File: src/rtl/seq_detect_pkg.sv
// Shared types and helpers for the programmable serial-pattern detector.
package seq_detect_pkg;

   typedef enum logic [1:0] {
      ST_IDLE = 2'd0,
      ST_RUN  = 2'd1,
      ST_DONE = 2'd2
   } state_e;

   localparam int DEF_MAX_LEN = 8;
   localparam int DEF_CNT_W   = 8;

   // Low len bits set; callers slice the result down to their pattern width.
   function automatic logic [31:0] len_mask(input int unsigned len);
      if (len >= 32)
         return '1;
      return (32'd1 << len) - 32'd1;
   endfunction

endpackage

File: src/rtl/seq_detect_ctrl_if.sv
// Config handshake, serial stream and status bundle of the pattern detector.
interface seq_detect_ctrl_if
   import seq_detect_pkg::*;
#(
   parameter int MAX_LEN = DEF_MAX_LEN,
   parameter int CNT_W   = DEF_CNT_W,
   localparam int LEN_W  = $clog2(MAX_LEN) + 1
);
   logic               cfg_valid;
   logic               cfg_ready;
   logic [MAX_LEN-1:0] cfg_pattern;
   logic [LEN_W-1:0]   cfg_len;
   logic               cfg_overlap;
   logic [CNT_W-1:0]   cfg_target;
   logic               abort;
   logic               data_valid;
   logic               data_in;
   logic               match;
   logic [CNT_W-1:0]   match_cnt;
   logic               busy;
   logic               done;
   logic               err;

   modport master (
      output cfg_valid, cfg_pattern, cfg_len, cfg_overlap, cfg_target,
      output abort, data_valid, data_in,
      input  cfg_ready, match, match_cnt, busy, done, err
   );

   modport slave (
      input  cfg_valid, cfg_pattern, cfg_len, cfg_overlap, cfg_target,
      input  abort, data_valid, data_in,
      output cfg_ready, match, match_cnt, busy, done, err
   );
endinterface

File: src/rtl/seq_window_match.sv
// Shift window + fill counter; hit is combinational from the post-shift window and fill.
module seq_window_match
   import seq_detect_pkg::*;
#(
   parameter int MAX_LEN = DEF_MAX_LEN,
   localparam int LEN_W  = $clog2(MAX_LEN) + 1
) (
   input  logic               clk,
   input  logic               rst,
   input  logic               shift_en_i,
   input  logic               clear_i,
   input  logic               data_i,
   input  logic [LEN_W-1:0]   len_i,
   input  logic [MAX_LEN-1:0] pattern_i,
   input  logic               overlap_i,
   output logic               hit_o
);
   logic [MAX_LEN-1:0] win_q, win_d;
   logic [LEN_W-1:0]   fill_q, fill_d, fill_inc;
   logic [31:0]        mask_full;
   logic [MAX_LEN-1:0] mask;

   assign mask_full = len_mask(32'(len_i));
   assign mask      = mask_full[MAX_LEN-1:0];
   assign win_d     = {win_q[MAX_LEN-2:0], data_i};
   assign fill_inc  = (fill_q == len_i) ? len_i : fill_q + 1'b1;
   assign hit_o     = shift_en_i && (fill_inc == len_i) && (((win_d ^ pattern_i) & mask) == '0);

   // Non-overlap restarts the fill so bits of this match cannot seed the next one.
   assign fill_d = (hit_o && !overlap_i) ? '0 : fill_inc;

   always_ff @(posedge clk) begin
      if (rst || clear_i) begin
         win_q  <= '0;
         fill_q <= '0;
      end else if (shift_en_i) begin
         win_q  <= win_d;
         fill_q <= fill_d;
      end
   end
endmodule

File: src/rtl/seq_detect_ctrl.sv
// Programmable serial-pattern detection controller: config handshake, scan, count, done.
module seq_detect_ctrl
   import seq_detect_pkg::*;
#(
   parameter int MAX_LEN = DEF_MAX_LEN,
   parameter int CNT_W   = DEF_CNT_W,
   localparam int LEN_W  = $clog2(MAX_LEN) + 1
) (
   input  logic            clk,
   input  logic            rst,
   seq_detect_ctrl_if.slave bus
);
   state_e             state_q, state_d;
   logic [MAX_LEN-1:0] pattern_q, pattern_d;
   logic [LEN_W-1:0]   len_q, len_d;
   logic               overlap_q, overlap_d;
   logic [CNT_W-1:0]   target_q, target_d;
   logic [CNT_W-1:0]   cnt_q, cnt_d, cnt_inc;
   logic               match_q, match_d;
   logic               err_q, err_d;
   logic               clear, shift_en, hit, cfg_hs, cfg_bad;

   assign cfg_hs   = bus.cfg_valid && (state_q != ST_RUN);
   assign cfg_bad  = (bus.cfg_len == '0) || (int'(bus.cfg_len) > MAX_LEN);
   assign shift_en = (state_q == ST_RUN) && bus.data_valid && !bus.abort;
   assign cnt_inc  = (cnt_q == '1) ? cnt_q : cnt_q + 1'b1;

   seq_window_match #(.MAX_LEN(MAX_LEN)) u_win (
      .clk       (clk),
      .rst       (rst),
      .shift_en_i(shift_en),
      .clear_i   (clear),
      .data_i    (bus.data_in),
      .len_i     (len_q),
      .pattern_i (pattern_q),
      .overlap_i (overlap_q),
      .hit_o     (hit)
   );

   always_comb begin
      state_d   = state_q;
      pattern_d = pattern_q;
      len_d     = len_q;
      overlap_d = overlap_q;
      target_d  = target_q;
      cnt_d     = cnt_q;
      err_d     = err_q;
      match_d   = 1'b0;
      clear     = 1'b0;
      case (state_q)
         ST_RUN: begin
            if (bus.abort) begin
               state_d = ST_IDLE;
            end else if (hit) begin
               match_d = 1'b1;
               cnt_d   = cnt_inc;
               if (target_q != '0 && cnt_inc == target_q)
                  state_d = ST_DONE;
            end
         end
         default: begin
            // A new config takes precedence over abort while idle or done.
            if (cfg_hs) begin
               pattern_d = bus.cfg_pattern;
               len_d     = bus.cfg_len;
               overlap_d = bus.cfg_overlap;
               target_d  = bus.cfg_target;
               cnt_d     = '0;
               clear     = 1'b1;
               err_d     = cfg_bad;
               state_d   = cfg_bad ? ST_DONE : ST_RUN;
            end else if (bus.abort) begin
               err_d   = 1'b0;
               state_d = ST_IDLE;
            end
         end
      endcase
   end

   always_ff @(posedge clk) begin
      if (rst) begin
         state_q   <= ST_IDLE;
         pattern_q <= '0;
         len_q     <= '0;
         overlap_q <= 1'b0;
         target_q  <= '0;
         cnt_q     <= '0;
         match_q   <= 1'b0;
         err_q     <= 1'b0;
      end else begin
         state_q   <= state_d;
         pattern_q <= pattern_d;
         len_q     <= len_d;
         overlap_q <= overlap_d;
         target_q  <= target_d;
         cnt_q     <= cnt_d;
         match_q   <= match_d;
         err_q     <= err_d;
      end
   end

   assign bus.cfg_ready = (state_q != ST_RUN);
   assign bus.busy      = (state_q == ST_RUN);
   assign bus.done      = (state_q == ST_DONE);
   assign bus.err       = err_q;
   assign bus.match     = match_q;
   assign bus.match_cnt = cnt_q;
endmodule

File: src/flat_wrapper.sv
// flat-port wrapper written by rule: the top's interface ports become plain ports
module seq_detect_ctrl_flat import seq_detect_pkg::*;
#(
   parameter int MAX_LEN = DEF_MAX_LEN,
   parameter int CNT_W   = DEF_CNT_W,
   localparam int LEN_W  = $clog2(MAX_LEN) + 1
)
  (clk, rst, bus_cfg_valid, bus_cfg_pattern, bus_cfg_len, bus_cfg_overlap, bus_cfg_target, bus_abort, bus_data_valid, bus_data_in, bus_cfg_ready, bus_match, bus_match_cnt, bus_busy, bus_done, bus_err);
  seq_detect_ctrl_if #(.MAX_LEN(MAX_LEN), .CNT_W(CNT_W)) bus_i ();
  input  logic clk;
  input  logic rst;
  input wire logic [$bits(bus_i.cfg_valid)-1:0] bus_cfg_valid;
  input wire logic [$bits(bus_i.cfg_pattern)-1:0] bus_cfg_pattern;
  input wire logic [$bits(bus_i.cfg_len)-1:0] bus_cfg_len;
  input wire logic [$bits(bus_i.cfg_overlap)-1:0] bus_cfg_overlap;
  input wire logic [$bits(bus_i.cfg_target)-1:0] bus_cfg_target;
  input wire logic [$bits(bus_i.abort)-1:0] bus_abort;
  input wire logic [$bits(bus_i.data_valid)-1:0] bus_data_valid;
  input wire logic [$bits(bus_i.data_in)-1:0] bus_data_in;
  output wire logic [$bits(bus_i.cfg_ready)-1:0] bus_cfg_ready;
  output wire logic [$bits(bus_i.match)-1:0] bus_match;
  output wire logic [$bits(bus_i.match_cnt)-1:0] bus_match_cnt;
  output wire logic [$bits(bus_i.busy)-1:0] bus_busy;
  output wire logic [$bits(bus_i.done)-1:0] bus_done;
  output wire logic [$bits(bus_i.err)-1:0] bus_err;
  assign bus_i.cfg_valid = bus_cfg_valid;
  assign bus_i.cfg_pattern = bus_cfg_pattern;
  assign bus_i.cfg_len = bus_cfg_len;
  assign bus_i.cfg_overlap = bus_cfg_overlap;
  assign bus_i.cfg_target = bus_cfg_target;
  assign bus_i.abort = bus_abort;
  assign bus_i.data_valid = bus_data_valid;
  assign bus_i.data_in = bus_data_in;
  assign bus_cfg_ready = bus_i.cfg_ready;
  assign bus_match = bus_i.match;
  assign bus_match_cnt = bus_i.match_cnt;
  assign bus_busy = bus_i.busy;
  assign bus_done = bus_i.done;
  assign bus_err = bus_i.err;
  seq_detect_ctrl #(.MAX_LEN(MAX_LEN), .CNT_W(CNT_W)) u_core (.clk(clk), .rst(rst), .bus(bus_i));
endmodule
File: config.mk
export PLATFORM = ihp-sg13g2
export DESIGN_NAME = seq_detect_ctrl_flat
export DESIGN_NICKNAME = d
export VERILOG_FILES = /design/src/rtl/seq_detect_pkg.sv /design/src/rtl/seq_detect_ctrl_if.sv /design/src/rtl/seq_window_match.sv /design/src/rtl/seq_detect_ctrl.sv /design/src/flat_wrapper.sv
export SDC_FILE = /design/constraint.sdc
export NUM_CORES = 1
export LEC_CHECK = 0
export ABC_AREA = 1
export BUFFER_PORTS_ARGS = -buffer_cell sg13g2_buf_2
export CAP_MARGIN = 15
export CORE_ASPECT_RATIO = 0.6
export CORE_MARGIN = 35
export CORE_UTILIZATION = 45
export DETAILED_ROUTE_END_ITERATION = 8
export GPL_ROUTABILITY_DRIVEN = 1
export MAX_ROUTING_LAYER = Metal4
export PLACE_DENSITY = 0.76
export SYNTH_ARGS = -nofsm -noshare
export SYNTH_HDL_FRONTEND = slang
export SYNTH_SLANG_ARGS = --single-unit
File: constraint.sdc
create_clock -name clk -period 2 [get_ports clk]
set_input_delay 0.1 -clock clk [delete_from_list [all_inputs] [get_ports clk]]
set_output_delay 0.1 -clock clk [all_outputs]
set_load 0.02 [all_outputs]
==> qor.yml, run 1 <==
worst_path_max_delay_cell: "nand4_1"
p_per_area_nw_per_um2: 339
place_area_sq_um: 5140
fin_setup_tns_ns: 0
drive_gt1_share_pct: 12.8
worstPathArrival_ns: 1.86
fillers: 526
cts_resized: 0
cts-root-buf: "buf_4"
initialDrtViolationCount: 61
ys_warn_count: 1
hold_violations: 0
max_freq_ghz: 0.575
dpl.hpwl_microns: 7600
wl_per_cell_microns: 22.1
synth_compound_area_share_pct: 17.3
gp_congestion: 0.621
routed_wl_microns: 9130
rsz0062_at_grt: "no"
firstDrtPassIters: 4
placedCellCount: 400
synth_comb_area_leader: "simple AND/OR/NAND/NOR gates"
ant_nets: 0
nNetsFinal: 438
clock_path_buffers: 2
insertedDiodeCount: 0
netlist_instances: 313
crit_fanout: 7
synthXorXnorAreaFrac_pct: 7.50
pin_count: 40
post-route-period-util_pct: 87.0
cts.sinks: 44
irDropWorstVdd_mv: 5.19
grt_overflow: 0
fin_util_pct: 57.5
stdcell_area_sq_um: 5300
fp.dieH_microns: 147
dieWidth_microns: 198
yosysSeqAreaShare_pct: 48.4
cts_tree: "done"
crit_chain: "nand3_1, nor3_2, nand4_1, nand2_1, nor2_1, a21oi_1, nand2_1, nor2_2, nand2_2, nand3_1, nand2_1, nor2b_1"
viasPerCell: 5.25
regArea_sq_um: 2160
portBuffers: 39
antenna_found_initial: 0
ys_types: 23
cp_common_cell: "nand2_1"
status: "finished clean"
cts-htree-levels: 3
hp-class: "in2reg"
period_needed_ns: 1.74
syn_avg_cell_area_sq_um: 14.2
ys_ff_latch: 44
insertion_delay_ns: 0.24
crit_buf_inv: 0
maxSlewViolCount: 0
startpoint_type: "flip-flop"
skew_ns: 0.00693
setup_viol: 0
drcViolationCount: 0
synth_simple_gate_area_share_pct: 19.9
multi_input_area_sq_um: 1990
core_region_area_sq_um: 9200
grt_max_degree: 9
die-area_sq_um: 29200
drv_fanout: 0
whs_ns: 0.0255
vias: 2170
critPathRequiredTime_ns: 2.12
rows: 19
tightest_slew_ns: 0.337
cap_violations: 0
synth_mux_area_share_pct: 0
crit_type: "reg2reg"
grt_pass1_vias: 2338
clkTransAtPathRegs_ns: 0.05
syn_to_final_growth_pct: 19.0
start_util_pct: 48.4
tap_cells: 0
max_slew_margin_pct: 86.6
gr-usage-all-layers_pct: 5.94
postCtsSetupBuffers: 0
finalNonFillerCells: 413
crit_family: "simple AND/OR/NAND/NOR gates"
grt_pass1_wl_microns: 14300
cp-end-kind: "flip-flop"
hold_buffers: 0
p_leak_nw: 261
cts_buffers: 9
synth_area_sq_um: 4450
cpPeakStageDelay_ns: 0.33
flip-flops by register name, indices dropped and copies added (netlist names):
| register | count |
|---|---|
| u_core.bus.err | 1 |
| u_core.pattern_q | 8 |
| u_core.u_win.fill_q | 4 |
| u_core.u_win.win_q | 7 |
| u_core.bus.match_cnt | 8 |
| u_core.overlap_q | 1 |
| u_core.bus.match | 1 |
| u_core.len_q | 4 |
| u_core.state_q | 2 |
| u_core.target_q | 8 |
worst paths after layout:
path,start,to,slack (ns),depth (start not counted)
setup / recovery,u_core.bus.match_cnt[0]$_SDFFE_PP0P_,u_core.state_q[1]$_SDFFE_PP0P_,0.26,12
hold / removal,bus_abort,u_core.bus.match$_SDFF_PP0_,0.03,2
setup reg to reg,u_core.bus.match_cnt[0]$_SDFFE_PP0P_,u_core.state_q[1]$_SDFFE_PP0P_,0.26,12
hold reg to reg,u_core.pattern_q[4]$_SDFFE_PP0P_,u_core.pattern_q[4]$_SDFFE_PP0P_,0.30,2
layout by cell type (no fill, tap or decap), types with 2 or more instances in the layout:
master / n
a21oi_1: 48
buf_1: 14
buf_2: 40
buf_4: 9
dfrbpq_1: 44
inv_1: 43
nand2_1: 60
nand2_2: 2
nand2b_1: 8
nand3_1: 8
nand4_1: 2
nor2_1: 18
nor2b_1: 4
nor3_1: 4
o21ai_1: 37
tiehi: 44
xnor2_1: 19
xor2_1: 4
metal layers:
metal | up-vias | track usage (%) | wire [microns]
Metal3 | 23 | 8.12 | 4690
Metal2 | 951 | 9.16 | 4350
Metal1 | 1196 | - | -
Metal5 | - | - | 0
Metal4 | 0 | 0 | 91
power by group:
| group | internal [mW] | total, mW | switching [mW] |
|---|---|---|---|
| clock | 0.171 | 0.373 | 0.201 |
| sequential | 1.23 | 1.25 | 0.0181 |
| combinational | 0.0658 | 0.172 | 0.106 |
| total | 1.47 | 1.79 | 0.325 |
cell usage after synthesis:
library cell / number / area share, %
buf_1: 7 / 1.1
nand2b_1: 8 / 1.6
xor2_1: 4 / 1.3
nor3_2: 1 / 0.37
xnor2_1: 19 / 6.2
tiehi: 1 / 0.16
nor3_1: 4 / 0.82
buf_4: 1 / 0.33
nand2_2: 2 / 0.49
or2_1: 1 / 0.20
nor2_1: 18 / 2.9
nor2_2: 1 / 0.24
o21ai_1: 37 / 7.5
inv_1: 39 / 4.8
a21oi_1: 48 / 9.8
nand2_1: 60 / 9.8
nor2b_1: 4 / 0.82
buf_2: 2 / 0.41
dfrbpq_1: 44 / 48
nand4_1: 2 / 0.49
nand3_1: 8 / 1.6
nor4_1: 1 / 0.24
nand3b_1: 1 / 0.29
stage by stage:
stage | total power, mW | setup WS, ns
floorplan | 1.38 | 0.469
global placement | 1.43 | 0.343
detailed placement | 1.43 | 0.298
CTS | 1.80 | 0.285
global route | 1.87 | 0.0897
finish | 1.79 | 0.259
kinds of logic (layout without fill, tap and decap cells):
group / Yosys count / after routing
DFF: 44 / 44
xor gates and xnor gates: 23 / 23
other: 1 / 44
buffers and inverters: 49 / 106
AOI/OAI and AO/OA: 85 / 85
and+or+nand+nor: 111 / 111
cell type report:
type / instances / area share (%)
repair buffers: 54 / 8.77
clock buffers: 9 / 2.47
flip-flops and latches: 44 / 40.7
inverters: 39 / 4.01
clock inverters: 4 / 0.411
multi-input cells: 219 / 37.6
tie cells: 44 / 6.03
Power figures use the tool's default switching activity.
==> run 2: changes to the inputs <==
GPL_TIMING_DRIVEN = 0   (was not set)
TNS_END_PERCENT = 30   (was not set)
==> qor.yml, run 2 (synthesis gave the netlist of run 1 again) <==
switchingPower_mw: 0.330  # +1.5%
cp_common_cell: "buf_2"
maxSlewViolCount: 0  # unchanged
grt_max_degree: 9  # unchanged
setup_viol: 0  # unchanged
fp.dieH_microns: 147  # unchanged
critPathRequiredTime_ns: 2.12  # about the same
dieWidth_microns: 198  # unchanged
p_comb_share_pct: 10.2  # +0.6 points
vias: 2267  # +4.5%
dpl.hpwl_microns: 8020  # +5.6%
max_freq_ghz: 0.551  # -4.1%
clock_path_buffers: 2  # unchanged
cts_tree: "done"
die-area_sq_um: 29200  # unchanged
cts-root-buf: "buf_4"
place_area_sq_um: 5200  # +1.0%
skew_ns: 0.00559  # -0.00133 ns
firstDrtPassIters: 4  # unchanged
core_region_area_sq_um: 9200  # unchanged
start_util_pct: 48.4  # unchanged
drive_gt1_share_pct: 14.9  # +2.1 points
clkPwrFrac_pct: 20.6  # -0.2 points
placedCellCount: 406  # +1.5%
nNetsFinal: 448  # +2.3%
initialDrtViolationCount: 145  # +140%
tightest_slew_ns: 0.374  # +0.0373 ns
portBuffers: 39  # unchanged
routed_wl_microns: 9630  # +5.4%
switching_share_pct: 18.3  # +0.15 points
post-route-period-util_pct: 90.7  # +3.7 points
hold_violations: 0  # unchanged
drv_fanout: 0  # unchanged
stdcell_area_sq_um: 5410  # +2.1%
rows: 19  # unchanged
worst_path_max_delay_cell: "dfrbpq_1"
p_per_area_nw_per_um2: 334  # -1.4%
max_slew_margin_pct: 85.1  # -1.5 points
hp-class: "in2reg"
clkTransAtPathRegs_ns: 0.04  # about the same
regToRegSetupSlack_ns: 0.19  # -0.07 ns
crit_chain: "xnor2_1, nand2_1, nor2_2, buf_2, buf_2, a21oi_1, nor2_1, nand2_1, nor2_1, buf_2, buf_2, inv_1, o21ai_1, buf_2, or2_1, a21oi_1"
tap_cells: 0  # unchanged
finalWorstSetupSlack_ns: 0.186  # -0.0736 ns
ant_nets: 0  # unchanged
crit_type: "reg2reg"
drcViolationCount: 0  # unchanged
cp-end-kind: "flip-flop"
finalNonFillerCells: 423  # +2.4%
startpoint_type: "flip-flop"
viasPerCell: 5.36  # +2.0%
whs_ns: 0.0291  # +0.00359 ns
cts-htree-levels: 3  # unchanged
period_needed_ns: 1.81  # +0.0736 ns
min_path_cells: 2  # unchanged
pin_count: 40  # unchanged
mostFrequentLayoutCells: "nand2_1, a21oi_1, buf_2, tiehi, inv_1"
cap_violations: 0  # unchanged
r2r_end: "u_core.u_win.fill_q[2]$_SDFFE_PP0P_"
min_to: "u_core.bus.match$_SDFF_PP0_"
final_common_cell: "nand2_1"
insertedDiodeCount: 0  # unchanged
syn_to_final_growth_pct: 21.5
insertion_delay_ns: 0.24  # about the same
wl_per_cell_microns: 22.8  # +2.9%
grt_pass1_wl_microns: 14800  # +3.7%
cts.sinks: 44  # unchanged
antenna_found_initial: 0  # unchanged
cts_buffers: 9  # unchanged
r2r-start: "u_core.u_win.fill_q[3]$_SDFFE_PP0P_"
seqPwrFrac_pct: 69.3  # -0.4 points
grt_pass1_vias: 2418  # +3.4%
internal-power_mw: 1.48  # +0.48%
p_leak_nw: 255  # -2.1%
power_mw: 1.81  # +0.66%
gr-usage-all-layers_pct: 6.20  # +0.25 points
min_from: "bus_abort"
pre_cts_slack_ns: -0.0349  # -0.333 ns
rsz0062_at_grt: "no"
grt_overflow: 0  # unchanged
reg2reg_depth: 16  # +4
status: "finished clean"
cpPeakStageDelay_ns: 0.22  # -0.11 ns
gp_congestion: 0.620  # -0.14%
irDropWorstVdd_mv: 3.67  # -29%
crit_fanout: 8  # +1
worstPathArrival_ns: 1.93  # +0.07 ns
[run 2: cell types whose count changed in the layout (fill, tap and decap cells not counted), sizes merged]
cell and delta:
buf +9, dlygate4sd3 +1
[run 2: stage by stage]
step / setup TNS, ns / utilization [%]
after global routing: 0 / 58.8
final: 0 / 58.8
after global placement: 0 / 55.6
after CTS: 0 / 58.2
after floorplan: 0 / -
after detailed placement: -0.128 / 56.5
[run 2: critical path: cells and delay by family (launching register included)]
kind | cells | cell delay [ns]
buffers and inverters | 6 | 0.65
and+or+nand+nor | 6 | 0.49
DFF | 1 | 0.22
AOI/OAI and AO/OA | 3 | 0.22
xor gates and xnor gates | 1 | 0.13
[run 2: layout make-up]
| type | instances | area, sq um |
|---|---|---|
| fill | 524 | 3800 |
| sequential | 44 | 2160 |
| multi-input combinational | 219 | 2000 |
| timing repair buffer | 54 | 484 |
| tie | 44 | 319 |
| inverter | 39 | 212 |
| clock buffer | 9 | 131 |
| buffer | 10 | 83.5 |
| clock inverter | 4 | 21.8 |
[run 2: power by group through the flow]
stage / logic, mW / registers (mW) / clock network [mW]
detailed placement: 0.177 / 1.27 / 0
CTS: 0.178 / 1.25 / 0.385
global placement: 0.167 / 1.27 / 0
global route: 0.206 / 1.25 / 0.420
finish: 0.184 / 1.25 / 0.371
floorplan: 0.116 / 1.26 / 0
[run 2: how the worst max path moves through the flow]
stage | endpoint | slack (ns) | from | depth (start not counted)
2_1_floorplan | u_core.state_q[1]$_SDFFE_PP0P_ | 0.47 | u_core.bus.match_cnt[0]$_SDFFE_PP0P_ | 11
3_3_place_gp | u_core.state_q[1]$_SDFFE_PP0P_ | 0.22 | u_core.bus.match_cnt[0]$_SDFFE_PP0P_ | 11
3_5_place_dp | u_core.u_win.fill_q[0]$_SDFFE_PP0P_ | -0.03 | u_core.len_q[3]$_SDFFE_PP0P_ | 15
4_1_cts | u_core.u_win.fill_q[0]$_SDFFE_PP0P_ | 0.06 | u_core.len_q[3]$_SDFFE_PP0P_ | 16
5_1_grt | u_core.u_win.fill_q[1]$_SDFFE_PP0P_ | 0.02 | u_core.len_q[0]$_SDFFE_PP0P_ | 16
6_report | u_core.u_win.fill_q[2]$_SDFFE_PP0P_ | 0.19 | u_core.u_win.fill_q[3]$_SDFFE_PP0P_ | 16
[run 2: routing by layer]
metal   wire (microns)  global-route usage [%]
Metal2            4580                    9.62
Metal3            4900                    8.40
Metal4             144                       0
Metal5               0                       -
[run 2: what timing repair did]
action | in CTS | in global routing
setup buffers | 1 | 2
pin swaps | 1 | 2
gates cloned | 0 | 0
setup endpoints to repair | 4 | 7
hold buffers | 0 | 1
hold endpoints to repair | 0 | 1
gates resized for setup | 1 | 5
==> run 3: changes to the inputs <==
CORE_UTILIZATION = 39   (was 45)
PLACE_DENSITY = 0.69   (was 0.76)
==> qor.yml, run 3 (synthesis gave the netlist of run 1 again) <==
tightest_slew_ns: 0.407  # +0.0336 ns
max_slew_margin_pct: 83.8  # -1.3 points
irDropWorstVdd_mv: 3.94  # +7.5%
critPathLaunch: "u_core.u_win.fill_q[3]$_SDFFE_PP0P_"
antenna_found_initial: 0  # unchanged
finalWorstSetupSlack_ns: 0.167  # -0.0190 ns
drv_fanout: 0  # unchanged
cts-root-buf: "buf_4"
grt_pass1_wl_microns: 14700  # -1.1%
die-area_sq_um: 31800  # +8.9%
syn_to_final_growth_pct: 20.8
multi_input_area_sq_um: 1990  # -0.18%
wl_metal3_microns: 5020  # +2.5%
grt_pass1_vias: 2418  # unchanged
pin_count: 40  # unchanged
whs_ns: 0.0382  # +0.00909 ns
insertedDiodeCount: 0  # unchanged
drcViolationCount: 0  # unchanged
hold_violations: 0  # unchanged
dieWidth_microns: 208  # +4.8%
status: "finished clean"
period_needed_ns: 1.83  # +0.0190 ns
firstDrtPassIters: 4  # unchanged
gp_congestion: 0.612  # -1.3%
portBuffers: 39  # unchanged
post-route-period-util_pct: 91.7  # +0.95 points
maxSlewViolCount: 0  # unchanged
crit_type: "reg2reg"
min_from: "bus_abort"
finalNonFillerCells: 420  # -0.71%
rows: 21  # +2
setup_viol: 0  # unchanged
fillers: 674  # +29%
tap_cells: 0  # unchanged
placedCellCount: 406  # unchanged
viasPerCell: 5.25  # -2.1%
metal4_length_microns: 67  # -53%
fin_setup_tns_ns: 0  # unchanged
initialDrtViolationCount: 77  # -47%
cap_violations: 0  # unchanged
max_freq_ghz: 0.546  # -1.0%
startpoint_type: "flip-flop"
pre_cts_slack_ns: -0.0131  # +0.0218 ns
grt_max_degree: 9  # unchanged
cts-htree-levels: 3  # unchanged
grt_overflow: 0  # unchanged
hp-class: "in2reg"
p_leak_nw: 363  # +42%
regArea_sq_um: 2160  # unchanged
p_per_area_nw_per_um2: 334  # about the same
final_common_cell: "nand2_1"
core_region_area_sq_um: 10900  # +19%
skew_ns: 0.00274  # -0.00285 ns
vias: 2204  # -2.8%
cp-end-kind: "flip-flop"
insertion_delay_ns: 0.23  # about the same
wl_per_cell_microns: 22.8  # +0.13%
crit_fanout: 8  # unchanged
cts_buffers: 9  # unchanged
worstPathArrival_ns: 1.94  # about the same
wl_metal2_microns: 4480  # -2.2%
rsz0062_at_grt: "no"
mostFrequentLayoutCells: "nand2_1, a21oi_1, tiehi, inv_1, buf_2"
dpl.hpwl_microns: 7880  # -1.8%
hold_buffers: 0  # unchanged
routed_wl_microns: 9570  # -0.58%
r2r-start: "u_core.u_win.fill_q[3]$_SDFFE_PP0P_"
drive_gt1_share_pct: 14.5  # -0.37 points
gr-usage-all-layers_pct: 5.61  # -0.59 points
cts.sinks: 44  # unchanged
ant_nets: 0  # unchanged
critPathRequiredTime_ns: 2.11  # about the same
clkTransAtPathRegs_ns: 0.04  # about the same
clock_path_buffers: 2  # unchanged
nNetsFinal: 445  # -0.67%
fp.dieH_microns: 153  # +3.9%
cts_tree: "done"
start_util_pct: 40.7  # -7.7 points
## run 3: area by class of cell
type | count | area share [%]
Buffer | 10 | 1.55
Clock buffer | 9 | 2.43
Clock inverter | 4 | 0.405
Inverter | 39 | 3.95
Multi-Input combinational cell | 219 | 37.0
Sequential cell | 44 | 40.2
Tie cell | 44 | 5.94
Timing Repair Buffer | 51 | 8.50
## run 3: per-stage QoR
step	area, sq um	util, %	power, mW
CTS	5350	48.9	1.81
global route	5380	49.2	1.87
global placement	5120	46.8	1.43
floorplan	4760	-	1.38
finish	5380	49.2	1.80
detailed placement	5200	47.5	1.44
## run 3: worst paths after layout
kind | endpoint | cells past startpoint | slack (ns)
hold reg to reg | u_core.pattern_q[5]$_SDFFE_PP0P_ | 2 | 0.30
hold / removal | u_core.bus.match$_SDFF_PP0_ | 2 | 0.04
setup / recovery | u_core.u_win.fill_q[0]$_SDFFE_PP0P_ | 15 | 0.17
setup reg to reg | u_core.u_win.fill_q[0]$_SDFFE_PP0P_ | 15 | 0.17
## run 3: timing repair
item                       in CTS  in global routing
pin swaps                       1                  3
setup endpoints to repair       4                  5
gates resized for setup         1                  5
setup buffers                   0                  1
## run 3: critical path, cell delays in order (launching register included)
cell and delay (ns):
dfrbpq_1 0.23, xnor2_1 0.13, nand2_1 0.08, nor2_1 0.11
buf_2 0.11, buf_2 0.12, a21oi_1 0.05, nor2_1 0.06
nand2_1 0.06, nor2_1 0.10, buf_2 0.12, buf_4 0.12
inv_1 0.06, o21ai_1 0.19, nand2b_1 0.13, a21oi_1 0.06
## run 3: where the power goes
| group | internal [mW] | total, mW | switching [mW] |
|---|---|---|---|
| combinational | 0.0696 | 0.179 | 0.110 |
| sequential | 1.23 | 1.25 | 0.0180 |
| clock | 0.171 | 0.365 | 0.193 |
## run 3: per-layer routing
layer	track usage (%)	vias up	part of all wire, %
Metal2	8.34	983	47
Metal3	7.95	8	52
Metal5	-	-	0
Metal4	0	0	0.70
Metal1	-	1213	-
